`src/rtl/id_ex_stage_if.sv`:
```
// ============================================================================
// id_ex_stage_if : decode/forwarding/execute signal bundle for id_ex_stage
// Rev 1.0 - initial release
// ============================================================================
`default_nettype none

interface id_ex_stage_if #(
    parameter int DATA_WIDTH = 32,
    parameter int ADDR_WIDTH = 5,
    parameter int CTRL_WIDTH = 4
);
    logic                  id_valid_i;
    logic                  id_ready_o;
    logic [ADDR_WIDTH-1:0] id_rs1_addr_i;
    logic [ADDR_WIDTH-1:0] id_rs2_addr_i;
    logic [ADDR_WIDTH-1:0] id_rd_addr_i;
    logic [DATA_WIDTH-1:0] id_rs1_data_i;
    logic [DATA_WIDTH-1:0] id_rs2_data_i;
    logic [DATA_WIDTH-1:0] id_imm_i;
    logic                  id_alu_src_i;
    logic [CTRL_WIDTH-1:0] id_alu_ctrl_i;
    logic                  id_reg_write_i;
    logic                  id_mem_read_i;
    logic                  id_mem_write_i;
    logic                  id_branch_i;
    logic                  flush_i;
    logic                  mem_reg_write_i;
    logic [ADDR_WIDTH-1:0] mem_rd_addr_i;
    logic [DATA_WIDTH-1:0] mem_result_i;
    logic                  wb_reg_write_i;
    logic [ADDR_WIDTH-1:0] wb_rd_addr_i;
    logic [DATA_WIDTH-1:0] wb_result_i;
    logic                  ex_ready_i;
    logic                  ex_valid_o;
    logic [DATA_WIDTH-1:0] alu_op1_o;
    logic [DATA_WIDTH-1:0] alu_op2_o;
    logic [CTRL_WIDTH-1:0] alu_ctrl_o;
    logic [DATA_WIDTH-1:0] ex_store_data_o;
    logic [ADDR_WIDTH-1:0] ex_rd_addr_o;
    logic                  ex_reg_write_o;
    logic                  ex_mem_read_o;
    logic                  ex_mem_write_o;
    logic                  ex_branch_o;

    modport master (
        output id_valid_i, id_rs1_addr_i, id_rs2_addr_i, id_rd_addr_i,
               id_rs1_data_i, id_rs2_data_i, id_imm_i, id_alu_src_i,
               id_alu_ctrl_i, id_reg_write_i, id_mem_read_i, id_mem_write_i,
               id_branch_i, flush_i, mem_reg_write_i, mem_rd_addr_i,
               mem_result_i, wb_reg_write_i, wb_rd_addr_i, wb_result_i,
               ex_ready_i,
        input  id_ready_o, ex_valid_o, alu_op1_o, alu_op2_o, alu_ctrl_o,
               ex_store_data_o, ex_rd_addr_o, ex_reg_write_o, ex_mem_read_o,
               ex_mem_write_o, ex_branch_o
    );

    modport slave (
        input  id_valid_i, id_rs1_addr_i, id_rs2_addr_i, id_rd_addr_i,
               id_rs1_data_i, id_rs2_data_i, id_imm_i, id_alu_src_i,
               id_alu_ctrl_i, id_reg_write_i, id_mem_read_i, id_mem_write_i,
               id_branch_i, flush_i, mem_reg_write_i, mem_rd_addr_i,
               mem_result_i, wb_reg_write_i, wb_rd_addr_i, wb_result_i,
               ex_ready_i,
        output id_ready_o, ex_valid_o, alu_op1_o, alu_op2_o, alu_ctrl_o,
               ex_store_data_o, ex_rd_addr_o, ex_reg_write_o, ex_mem_read_o,
               ex_mem_write_o, ex_branch_o
    );
endinterface

`default_nettype wire

```
`src/rtl/id_ex_stage.sv`:
```
// ============================================================================
// id_ex_stage : ID/EX pipeline register with operand forwarding and
//               load-use bubble insertion. Optional macro: ID_EX_FORWARD_EN
// Rev 1.0 - initial release
// ============================================================================
`default_nettype none

module id_ex_stage #(
    parameter int DATA_WIDTH = 32,
    parameter int ADDR_WIDTH = 5,
    parameter int CTRL_WIDTH = 4
) (
    input  wire logic     clk_i,
    input  wire logic     rst_i,
    id_ex_stage_if.slave  bus
);
    localparam logic [ADDR_WIDTH-1:0] c_X0 = '0;

    logic                  r_valid;
    logic                  r_reg_write;
    logic                  r_mem_read;
    logic                  r_mem_write;
    logic                  r_branch;
    logic                  r_alu_src;
    logic [CTRL_WIDTH-1:0] r_alu_ctrl;
    logic [ADDR_WIDTH-1:0] r_rd_addr;
    logic [ADDR_WIDTH-1:0] r_rs1_addr;
    logic [ADDR_WIDTH-1:0] r_rs2_addr;
    logic [DATA_WIDTH-1:0] r_rs1_data;
    logic [DATA_WIDTH-1:0] r_rs2_data;
    logic [DATA_WIDTH-1:0] r_imm;

    logic                  w_adv;
    logic                  w_hazard;
    logic [DATA_WIDTH-1:0] w_cap_rs1;
    logic [DATA_WIDTH-1:0] w_cap_rs2;
    logic [DATA_WIDTH-1:0] w_fwd_rs1;
    logic [DATA_WIDTH-1:0] w_fwd_rs2;

    assign w_adv = !r_valid || bus.ex_ready_i;

`ifdef ID_EX_FORWARD_EN
    always_comb begin
        w_hazard = r_valid && r_mem_read && (r_rd_addr != c_X0) &&
                   ((r_rd_addr == bus.id_rs1_addr_i) || (r_rd_addr == bus.id_rs2_addr_i));

        // WB writes the register file in the same cycle decode reads it.
        w_cap_rs1 = bus.id_rs1_data_i;
        w_cap_rs2 = bus.id_rs2_data_i;
        if (bus.wb_reg_write_i && (bus.wb_rd_addr_i != c_X0) &&
            (bus.wb_rd_addr_i == bus.id_rs1_addr_i))
            w_cap_rs1 = bus.wb_result_i;
        if (bus.wb_reg_write_i && (bus.wb_rd_addr_i != c_X0) &&
            (bus.wb_rd_addr_i == bus.id_rs2_addr_i))
            w_cap_rs2 = bus.wb_result_i;

        w_fwd_rs1 = r_rs1_data;
        if (bus.mem_reg_write_i && (bus.mem_rd_addr_i != c_X0) &&
            (bus.mem_rd_addr_i == r_rs1_addr))
            w_fwd_rs1 = bus.mem_result_i;
        else if (bus.wb_reg_write_i && (bus.wb_rd_addr_i != c_X0) &&
                 (bus.wb_rd_addr_i == r_rs1_addr))
            w_fwd_rs1 = bus.wb_result_i;

        w_fwd_rs2 = r_rs2_data;
        if (bus.mem_reg_write_i && (bus.mem_rd_addr_i != c_X0) &&
            (bus.mem_rd_addr_i == r_rs2_addr))
            w_fwd_rs2 = bus.mem_result_i;
        else if (bus.wb_reg_write_i && (bus.wb_rd_addr_i != c_X0) &&
                 (bus.wb_rd_addr_i == r_rs2_addr))
            w_fwd_rs2 = bus.wb_result_i;
    end
`else
    logic w_unused_fwd;

    assign w_hazard  = 1'b0;
    assign w_cap_rs1 = bus.id_rs1_data_i;
    assign w_cap_rs2 = bus.id_rs2_data_i;
    assign w_fwd_rs1 = r_rs1_data;
    assign w_fwd_rs2 = r_rs2_data;
    assign w_unused_fwd = ^{bus.mem_reg_write_i, bus.mem_rd_addr_i, bus.mem_result_i,
                            bus.wb_reg_write_i, bus.wb_rd_addr_i, bus.wb_result_i,
                            bus.id_rs1_addr_i, bus.id_rs2_addr_i, r_rs1_addr, r_rs2_addr};
`endif

    // Flush wins over everything; a bubble clears only valid and control bits.
    always_ff @(posedge clk_i or posedge rst_i) begin
        if (rst_i) begin
            r_valid     <= 1'b0;
            r_reg_write <= 1'b0;
            r_mem_read  <= 1'b0;
            r_mem_write <= 1'b0;
            r_branch    <= 1'b0;
            r_alu_src   <= 1'b0;
            r_alu_ctrl  <= '0;
            r_rd_addr   <= '0;
            r_rs1_addr  <= '0;
            r_rs2_addr  <= '0;
            r_rs1_data  <= '0;
            r_rs2_data  <= '0;
            r_imm       <= '0;
        end else if (bus.flush_i || (w_adv && (w_hazard || !bus.id_valid_i))) begin
            r_valid     <= 1'b0;
            r_reg_write <= 1'b0;
            r_mem_read  <= 1'b0;
            r_mem_write <= 1'b0;
            r_branch    <= 1'b0;
        end else if (w_adv) begin
            r_valid     <= 1'b1;
            r_reg_write <= bus.id_reg_write_i;
            r_mem_read  <= bus.id_mem_read_i;
            r_mem_write <= bus.id_mem_write_i;
            r_branch    <= bus.id_branch_i;
            r_alu_src   <= bus.id_alu_src_i;
            r_alu_ctrl  <= bus.id_alu_ctrl_i;
            r_rd_addr   <= bus.id_rd_addr_i;
            r_rs1_addr  <= bus.id_rs1_addr_i;
            r_rs2_addr  <= bus.id_rs2_addr_i;
            r_rs1_data  <= w_cap_rs1;
            r_rs2_data  <= w_cap_rs2;
            r_imm       <= bus.id_imm_i;
        end
    end

    assign bus.id_ready_o      = bus.flush_i || (w_adv && !w_hazard);
    assign bus.ex_valid_o      = r_valid;
    assign bus.alu_op1_o       = w_fwd_rs1;
    assign bus.alu_op2_o       = r_alu_src ? r_imm : w_fwd_rs2;
    assign bus.alu_ctrl_o      = r_alu_ctrl;
    assign bus.ex_store_data_o = w_fwd_rs2;
    assign bus.ex_rd_addr_o    = r_rd_addr;
    assign bus.ex_reg_write_o  = r_reg_write;
    assign bus.ex_mem_read_o   = r_mem_read;
    assign bus.ex_mem_write_o  = r_mem_write;
    assign bus.ex_branch_o     = r_branch;
endmodule

`default_nettype wire

```
`src/flat_wrapper.sv`:
```
// flat-port wrapper written by rule: the top's interface ports become plain ports
module id_ex_stage_flat 
#(
    parameter int DATA_WIDTH = 32,
    parameter int ADDR_WIDTH = 5,
    parameter int CTRL_WIDTH = 4
)
  (clk_i, rst_i, bus_id_valid_i, bus_id_rs1_addr_i, bus_id_rs2_addr_i, bus_id_rd_addr_i, bus_id_rs1_data_i, bus_id_rs2_data_i, bus_id_imm_i, bus_id_alu_src_i, bus_id_alu_ctrl_i, bus_id_reg_write_i, bus_id_mem_read_i, bus_id_mem_write_i, bus_id_branch_i, bus_flush_i, bus_mem_reg_write_i, bus_mem_rd_addr_i, bus_mem_result_i, bus_wb_reg_write_i, bus_wb_rd_addr_i, bus_wb_result_i, bus_ex_ready_i, bus_id_ready_o, bus_ex_valid_o, bus_alu_op1_o, bus_alu_op2_o, bus_alu_ctrl_o, bus_ex_store_data_o, bus_ex_rd_addr_o, bus_ex_reg_write_o, bus_ex_mem_read_o, bus_ex_mem_write_o, bus_ex_branch_o);
  id_ex_stage_if #(.DATA_WIDTH(DATA_WIDTH), .ADDR_WIDTH(ADDR_WIDTH), .CTRL_WIDTH(CTRL_WIDTH)) bus_i ();
  input  wire logic clk_i;
  input  wire logic rst_i;
  input wire logic [$bits(bus_i.id_valid_i)-1:0] bus_id_valid_i;
  input wire logic [$bits(bus_i.id_rs1_addr_i)-1:0] bus_id_rs1_addr_i;
  input wire logic [$bits(bus_i.id_rs2_addr_i)-1:0] bus_id_rs2_addr_i;
  input wire logic [$bits(bus_i.id_rd_addr_i)-1:0] bus_id_rd_addr_i;
  input wire logic [$bits(bus_i.id_rs1_data_i)-1:0] bus_id_rs1_data_i;
  input wire logic [$bits(bus_i.id_rs2_data_i)-1:0] bus_id_rs2_data_i;
  input wire logic [$bits(bus_i.id_imm_i)-1:0] bus_id_imm_i;
  input wire logic [$bits(bus_i.id_alu_src_i)-1:0] bus_id_alu_src_i;
  input wire logic [$bits(bus_i.id_alu_ctrl_i)-1:0] bus_id_alu_ctrl_i;
  input wire logic [$bits(bus_i.id_reg_write_i)-1:0] bus_id_reg_write_i;
  input wire logic [$bits(bus_i.id_mem_read_i)-1:0] bus_id_mem_read_i;
  input wire logic [$bits(bus_i.id_mem_write_i)-1:0] bus_id_mem_write_i;
  input wire logic [$bits(bus_i.id_branch_i)-1:0] bus_id_branch_i;
  input wire logic [$bits(bus_i.flush_i)-1:0] bus_flush_i;
  input wire logic [$bits(bus_i.mem_reg_write_i)-1:0] bus_mem_reg_write_i;
  input wire logic [$bits(bus_i.mem_rd_addr_i)-1:0] bus_mem_rd_addr_i;
  input wire logic [$bits(bus_i.mem_result_i)-1:0] bus_mem_result_i;
  input wire logic [$bits(bus_i.wb_reg_write_i)-1:0] bus_wb_reg_write_i;
  input wire logic [$bits(bus_i.wb_rd_addr_i)-1:0] bus_wb_rd_addr_i;
  input wire logic [$bits(bus_i.wb_result_i)-1:0] bus_wb_result_i;
  input wire logic [$bits(bus_i.ex_ready_i)-1:0] bus_ex_ready_i;
  output wire logic [$bits(bus_i.id_ready_o)-1:0] bus_id_ready_o;
  output wire logic [$bits(bus_i.ex_valid_o)-1:0] bus_ex_valid_o;
  output wire logic [$bits(bus_i.alu_op1_o)-1:0] bus_alu_op1_o;
  output wire logic [$bits(bus_i.alu_op2_o)-1:0] bus_alu_op2_o;
  output wire logic [$bits(bus_i.alu_ctrl_o)-1:0] bus_alu_ctrl_o;
  output wire logic [$bits(bus_i.ex_store_data_o)-1:0] bus_ex_store_data_o;
  output wire logic [$bits(bus_i.ex_rd_addr_o)-1:0] bus_ex_rd_addr_o;
  output wire logic [$bits(bus_i.ex_reg_write_o)-1:0] bus_ex_reg_write_o;
  output wire logic [$bits(bus_i.ex_mem_read_o)-1:0] bus_ex_mem_read_o;
  output wire logic [$bits(bus_i.ex_mem_write_o)-1:0] bus_ex_mem_write_o;
  output wire logic [$bits(bus_i.ex_branch_o)-1:0] bus_ex_branch_o;
  assign bus_i.id_valid_i = bus_id_valid_i;
  assign bus_i.id_rs1_addr_i = bus_id_rs1_addr_i;
  assign bus_i.id_rs2_addr_i = bus_id_rs2_addr_i;
  assign bus_i.id_rd_addr_i = bus_id_rd_addr_i;
  assign bus_i.id_rs1_data_i = bus_id_rs1_data_i;
  assign bus_i.id_rs2_data_i = bus_id_rs2_data_i;
  assign bus_i.id_imm_i = bus_id_imm_i;
  assign bus_i.id_alu_src_i = bus_id_alu_src_i;
  assign bus_i.id_alu_ctrl_i = bus_id_alu_ctrl_i;
  assign bus_i.id_reg_write_i = bus_id_reg_write_i;
  assign bus_i.id_mem_read_i = bus_id_mem_read_i;
  assign bus_i.id_mem_write_i = bus_id_mem_write_i;
  assign bus_i.id_branch_i = bus_id_branch_i;
  assign bus_i.flush_i = bus_flush_i;
  assign bus_i.mem_reg_write_i = bus_mem_reg_write_i;
  assign bus_i.mem_rd_addr_i = bus_mem_rd_addr_i;
  assign bus_i.mem_result_i = bus_mem_result_i;
  assign bus_i.wb_reg_write_i = bus_wb_reg_write_i;
  assign bus_i.wb_rd_addr_i = bus_wb_rd_addr_i;
  assign bus_i.wb_result_i = bus_wb_result_i;
  assign bus_i.ex_ready_i = bus_ex_ready_i;
  assign bus_id_ready_o = bus_i.id_ready_o;
  assign bus_ex_valid_o = bus_i.ex_valid_o;
  assign bus_alu_op1_o = bus_i.alu_op1_o;
  assign bus_alu_op2_o = bus_i.alu_op2_o;
  assign bus_alu_ctrl_o = bus_i.alu_ctrl_o;
  assign bus_ex_store_data_o = bus_i.ex_store_data_o;
  assign bus_ex_rd_addr_o = bus_i.ex_rd_addr_o;
  assign bus_ex_reg_write_o = bus_i.ex_reg_write_o;
  assign bus_ex_mem_read_o = bus_i.ex_mem_read_o;
  assign bus_ex_mem_write_o = bus_i.ex_mem_write_o;
  assign bus_ex_branch_o = bus_i.ex_branch_o;
  id_ex_stage #(.DATA_WIDTH(DATA_WIDTH), .ADDR_WIDTH(ADDR_WIDTH), .CTRL_WIDTH(CTRL_WIDTH)) u_core (.clk_i(clk_i), .rst_i(rst_i), .bus(bus_i));
endmodule
```
`config.mk`:
```
export PLATFORM = asap7
export DESIGN_NAME = id_ex_stage_flat
export DESIGN_NICKNAME = d
export VERILOG_FILES = /design/src/rtl/id_ex_stage_if.sv /design/src/rtl/id_ex_stage.sv /design/src/flat_wrapper.sv
export SDC_FILE = /design/constraint.sdc
export NUM_CORES = 1
export LEC_CHECK = 0
export ABC_AREA = 1
export BUFFER_PORTS_ARGS = -buffer_cell BUFx3_ASAP7_75t_R
export CAP_MARGIN = 30
export CELL_PAD_IN_SITES_DETAIL_PLACEMENT = 1
export CELL_PAD_IN_SITES_GLOBAL_PLACEMENT = 2
export CORE_MARGIN = 1.2
export CORE_UTILIZATION = 34
export CORNER = BC
export CTS_CLUSTER_DIAMETER = 40
export CTS_CLUSTER_SIZE = 10
export DETAILED_ROUTE_END_ITERATION = 10
export PLACE_DENSITY = 0.9
export SKIP_LAST_GASP = 1
export SYNTH_ARGS = -nofsm -noshare
export SYNTH_HDL_FRONTEND = slang
export SYNTH_SLANG_ARGS = --single-unit
```
`constraint.sdc`:
```
# times in ps, capacitances in fF
create_clock -name clk_i -period 750 [get_ports clk_i]
set_input_delay 150 -clock clk_i [delete_from_list [all_inputs] [get_ports clk_i]]
set_output_delay 150 -clock clk_i [all_outputs]
set_load 0.5 [all_outputs]
```
==> results of run 1 <==
==> cell usage after synthesis (all sizes together) <==
cell | instances | area, um^2
NAND3 | 4 | 0.642
DFFASRHQN | 111 | 42.1
OAI21 | 4 | 0.467
TIEHI | 1 | 0.0437
NOR3 | 106 | 17.0
AO21 | 32 | 2.80
NAND2 | 4 | 0.350
NOR2 | 140 | 12.3
INV | 119 | 5.25
AOI21 | 106 | 12.4
BUF | 54 | 5.41
==> power breakdown <==
group | switching (mW) | internal (mW) | total (mW) | leakage [nW]
Combinational | 0.127 | 0.121 | 0.248 | 41.1
Sequential | 0.0183 | 0.240 | 0.258 | 13.5
Clock | 0.0811 | 0.0573 | 0.138 | 1.60
Total | 0.226 | 0.418 | 0.644 | 56.3
==> cell families after synthesis <==
logic type      count (synthesis)  synth area share
simple gates                  254             0.307
buf+inv                       173             0.108
other cells                     1          0.000443
flops                         111             0.426
compound gates                142             0.158
==> sequential cells by signal (all words and copies together) (netlist names) <==
name and cells:
u_core.bus.ex_branch_o 1, u_core.bus.ex_store_data_o 32, u_core.bus.ex_rd_addr_o 5, u_core.bus.ex_mem_write_o 1
u_core.r_imm 32, u_core.bus.ex_reg_write_o 1, u_core.bus.alu_ctrl_o 4, u_core.bus.ex_mem_read_o 1
u_core.r_alu_src 1, u_core.bus.alu_op1_o 32, u_core.bus.ex_valid_o 1
==> per-layer routing <==
| layer | up-vias | track usage | part of all wire |
|---|---|---|---|
| M1 | 2621 | - | - |
| M2 | 3775 | 0.171 | 0.39 |
| M3 | 355 | 0.138 | 0.43 |
| M4 | 163 | 0.0300 | 0.086 |
| M5 | 4 | 0.0452 | 0.091 |
| M6 | 2 | 0 | 0 |
| M7 | - | 0 | 0 |
==> path summary, 6_finish.rpt <==
check                           cells after the start  slack [ps]                    endpoint
worst min-delay path                                3          49  u_core.bus.ex_rd_addr_o[3]
min in group asynchronous                           2         122   u_core.bus.ex_reg_write_o
worst max register to register                      7         339    u_core.bus.alu_ctrl_o[0]
worst max-delay path                                8         290    u_core.bus.alu_ctrl_o[0]
max in group asynchronous                           4         472    u_core.bus.alu_op1_o[25]
worst min register to register                      3          49  u_core.bus.ex_rd_addr_o[3]
==> stage by stage <==
| step | instances | utilization |
|---|---|---|
| finish | 1114 | 0.441 |
| global route | 1114 | 0.441 |
| CTS | 1113 | 0.440 |
| detailed placement | 1097 | 0.433 |
| global placement | 1096 | 0.432 |
| floorplan | 791 | - |
==> cell type report <==
type	count	share of cell area
Clock inverter	4	0.00314
Tie cell	111	0.0388
Sequential cell	111	0.336
Inverter	119	0.0421
Multi-Input combinational cell	396	0.368
Timing Repair Buffer	237	0.171
Tap cell	124	0.0289
Clock buffer	12	0.0125
==> worst max-delay path, cell delays in order <==
cell     delay, ps
BUFx3           11
NOR2x2          22
BUFx6f          32
INVx3           80
BUFx16f         32
BUFx6f          36
AOI21x1         13
NOR2x1          10
==> qor.yml, run 1 <==
status: "finished, final reports clean"
seqCellArea_um2: 42.1
tightestPinTransition_ps: 243
drtIter0Drc: 94
leakagePower_nw: 56.3
wl_m4_um: 209
fin_skew_ps: 3.98
min_period_ps: 460
grt_setup_unrepaired: "no"
cap_violations: 0
cts_max_level: 3
seq_area_frac_synth: 0.426
postCtsHoldBufs: 0
drive_above_1_share: 0.262
hold_class: "reg -> reg"
synthToLayoutAreaGrowth_pct: 26.9
io_buffers: 225
hold_ws_ps: 48.9
die_w_um: 19.4
wl_per_cell_um: 2.17
synthCells: 681
end_kind: "flip-flop"
synth_seq_cells: 111
dp_hpwl_mm: 1.76
setup_tns_ps: 0
dieArea_um2: 378
clockBufferDepth: 2
drc: 0
postRouteWirelength_mm: 2.42
gp_congestion: 0.520
coreArea_um2: 284
clk_latency_ps: 51
setup_ws_ps: 290
slew_violations: 0
final_cell_mix: "BUFx3 (231), NOR2x1 (138), INVx1 (116), DFFASRHQNx1 (111), TIEHIx1 (111)"
ant_nets: 0
total_power_mw: 0.644
worstPathMaxFanout: 65
m3_wirelength_mm: 1.05
power.density_mw_per_mm2: 5150
drt_first_pass_iters: 2
arrival_ps: 497
drt-m2-wl_um: 942
cts_inserted_buffers: 9
overflow: 0
track_usage: 0.0774
dp_slack_ps: 304
grt_pass1_wl_mm: 3.74
ios: 312
vias_per_cell: 6.21
cts_root_buf: "BUFx4"
antenna_cells: 0
path_clk_slew_ps: 25
fin_nets: 1186
crit_required_ps: 786
dpl_cell_area_um2: 123
final_common_cell: "BUFx3"
rows: 62
ir_drop_mv: 1.29
syn_area_per_cell_um2: 0.145
grt_max_degree: 66
finalCritPeriodShare: 0.614
die_h_um: 19.4
numClockSinks: 111
timing.rr.start: "u_core.bus.ex_valid_o"
yosysWarnings: 1
multi_input_area_um2: 46.0
fillers: 1834
post-cts-setup-buffers: 0
path_class: "in -> reg"
fin_area_um2: 125
hold_violations: 0
netlist_area_um2: 98.7
vias: 6920
slew_headroom: 0.240
holdCritStartpoint: "u_core.bus.ex_rd_addr_o[3]"
post_cts_resized: 0
initial_core_util: 0.348
cts_tree: "built"
fmax_ghz: 2.17
first_global_vias: 6704
synth_cell_types: 19
cp-start-kind: "input port"
cp-startpoint: "bus_ex_ready_i"
finalSetupViolCount: 0
Note: power is estimated with default switching activity, not from simulation.
==> run 2, diff against run 1 <==
--- a/config.mk
+++ b/config.mk
@@ -5,18 +5,18 @@
 export SDC_FILE = /design/constraint.sdc
 export NUM_CORES = 1
 export LEC_CHECK = 0
-export ABC_AREA = 1
+export ABC_AREA = 0
 export BUFFER_PORTS_ARGS = -buffer_cell BUFx3_ASAP7_75t_R
 export CAP_MARGIN = 30
 export CELL_PAD_IN_SITES_DETAIL_PLACEMENT = 1
 export CELL_PAD_IN_SITES_GLOBAL_PLACEMENT = 2
 export CORE_MARGIN = 1.2
-export CORE_UTILIZATION = 34
+export CORE_UTILIZATION = 26
 export CORNER = BC
 export CTS_CLUSTER_DIAMETER = 40
 export CTS_CLUSTER_SIZE = 10
 export DETAILED_ROUTE_END_ITERATION = 10
-export PLACE_DENSITY = 0.9
+export PLACE_DENSITY = 0.8
 export SKIP_LAST_GASP = 1
 export SYNTH_ARGS = -nofsm -noshare
 export SYNTH_HDL_FRONTEND = slang
==> constraint.sdc (replaced) <==
# times in ps, capacitances in fF
create_clock -name clk_i -period 380 [get_ports clk_i]
set_input_delay 76 -clock clk_i [delete_from_list [all_inputs] [get_ports clk_i]]
set_output_delay 76 -clock clk_i [all_outputs]
set_load 0.5 [all_outputs]
==> qor.yml, run 2 <==
status: "finished, final reports clean"
numClockSinks: 111
netlist_area_um2: 81.5
crit_required_ps: 304
postRouteWirelength_mm: 2.37
vias_per_cell: 6.48
yosysWarnings: 1
synth_top_area_cell: "DFFASRHQNx1"
crit_buf_inv: 2
syn_area_per_cell_um2: 0.142
dieArea_um2: 404
finalSetupViolCount: 0
worstPathMaxFanout: 41
gp_congestion: 0.537
clockBufferDepth: 2
setup_ws_ps: 82.2
cp_slowest_cell: "DFFASRHQNx1"
grt_pass1_wl_mm: 3.56
wl_per_cell_um: 2.34
cpMostUsedCell: "BUFx3"
finalCritPeriodShare: 0.784
synth.cells.most_frequent: "OA21x2 (143), INVx1 (112), DFFASRHQNx1 (111)"
cts_root_buf: "BUFx4"
drtIter0Drc: 104
synthToLayoutAreaGrowth_pct: 32.6
io_buffers: 225
min_period_ps: 298
synth_most_common_cell: "OA21x2"
track_usage: 0.0702
tightestPinTransition_ps: 185
fmax_ghz: 3.36
seq_area_frac_synth: 0.516
final_common_cell: "BUFx3"
arrival_ps: 222
cap_violations: 0
synth_seq_cells: 111
antenna_cells: 0
cp-start-kind: "flip-flop"
initial_core_util: 0.263
path_class: "reg -> out"
slew_violations: 0
path_clk_slew_ps: 22
slew_headroom: 0.421
grt_setup_unrepaired: "no"
final_cell_mix: "BUFx3 (231), OA21x2 (143), INVx1 (111), DFFASRHQNx1 (111), TIEHIx1 (111)"
clk_latency_ps: 50
synth_top_area_frac: 0.516
post-cts-setup-buffers: 0
fin_area_um2: 108
first_global_vias: 6267
dp_slack_ps: 137
postCtsHoldBufs: 0
dp_cells: 997
synth_cell_types: 17
dpl_cell_area_um2: 106
post_cts_resized: 0
hold_violations: 0
die_h_um: 20.1
synthCells: 573
max_stage_delay_ps: 46
power.density_mw_per_mm2: 10700
hold_ws_ps: 42.0
synthFlopType: "DFFASRHQNx1"
async_flop_share: 1.00
ys_top_cells_by_area: "DFFASRHQNx1 (52%), OA21x2 (18%), OR4x1 (13%), INVx1 (6.0%), BUFx2 (4.0%)"
fin_cells: 1013
setup_tns_ps: 0
grt_max_degree: 93
path_delay_family: "flip-flops"
ant_nets: 0
rows: 65
overflow: 0
cts_inserted_buffers: 9
ir_drop_mv: 1.76
coreArea_um2: 310
cts_tree: "built"
ios: 312
cts_max_level: 3
drc: 0
fin_nets: 1079
hold_class: "in -> reg"
drt_first_pass_iters: 4
crit_chain: "BUFx3 > NAND2x1 > OA21x2 > BUFx3"
leakagePower_nw: 55.9
drive_above_1_share: 0.461
die_w_um: 20.1
dp_hpwl_mm: 1.66
end_kind: "primary output"
vias: 6560
fin_skew_ps: 2.90
-- run 2: cell count changes in the layout (fill, tap and decap cells not counted), sizes merged, moves of 4 or more --
cell,previous run,this run
OA21,0,143
AO21,32,0
NOR3,106,0
AND2,0,4
OAI21,4,0
NAND2,4,32
NAND3,4,0
AOI21,106,0
OR4,0,106
INV,123,116
NOR2,140,1
AND3,0,5
-- run 2: path summary, 6_finish.rpt --
kind                       cells after the start                   from                            end  slack (ps)
max                                            4       u_core.r_alu_src               bus_alu_op2_o[0]          82
min in group asynchronous                      2                  rst_i       u_core.bus.alu_op1_o[17]          51
min reg2reg                                    2        u_core.r_imm[6]                u_core.r_imm[6]          49
max reg2reg                                    4  u_core.bus.ex_valid_o                u_core.r_imm[0]         149
max in group asynchronous                      3                  rst_i  u_core.bus.ex_store_data_o[6]         240
min                                            2         bus_id_valid_i          u_core.bus.ex_valid_o          42
-- run 2: power breakdown --
part | total (mW) | internal [mW] | switching [mW]
Clock | 0.241 | 0.0943 | 0.147
Combinational | 0.420 | 0.245 | 0.174
Sequential | 0.500 | 0.470 | 0.0295
Total | 1.16 | 0.810 | 0.351
-- run 2: cells by family (layout without fill, tap and decap cells) --
kind of cell,after synthesis,count (layout),share of synthesized area
DFF,111,111,0.516
other,1,111,0.000537
buffers and inverters,168,368,0.124
AOI/OAI and AO/OA,143,143,0.179
and+or+nand+nor,150,150,0.180
-- run 2: cell type report --
type / count / area, um^2
clock buffers: 14 / 1.49
clock inverters: 2 / 0.175
fillers: 1848 / 202
inverters: 114 / 5.04
multi-input cells: 293 / 29.3
flip-flops and latches: 111 / 42.1
well taps: 130 / 3.79
tie cells: 111 / 4.86
repair buffers: 238 / 21.2
-- run 2: metal layers --
metal,wire length [um],share of wire,vias up,global-route usage
M7,0,0,-,0
M6,0,0,0,0
M5,143,0.060,0,0.0298
M4,276,0.12,131,0.0414
M3,1010,0.43,377,0.124
M2,943,0.40,3639,0.154
M1,-,-,2413,-
-- run 2: stage by stage --
stage,power [mW],util
floorplan,0.761,-
global placement,0.935,0.343
detailed placement,0.936,0.343
CTS,1.17,0.348
global route,1.21,0.348
finish,1.16,0.348
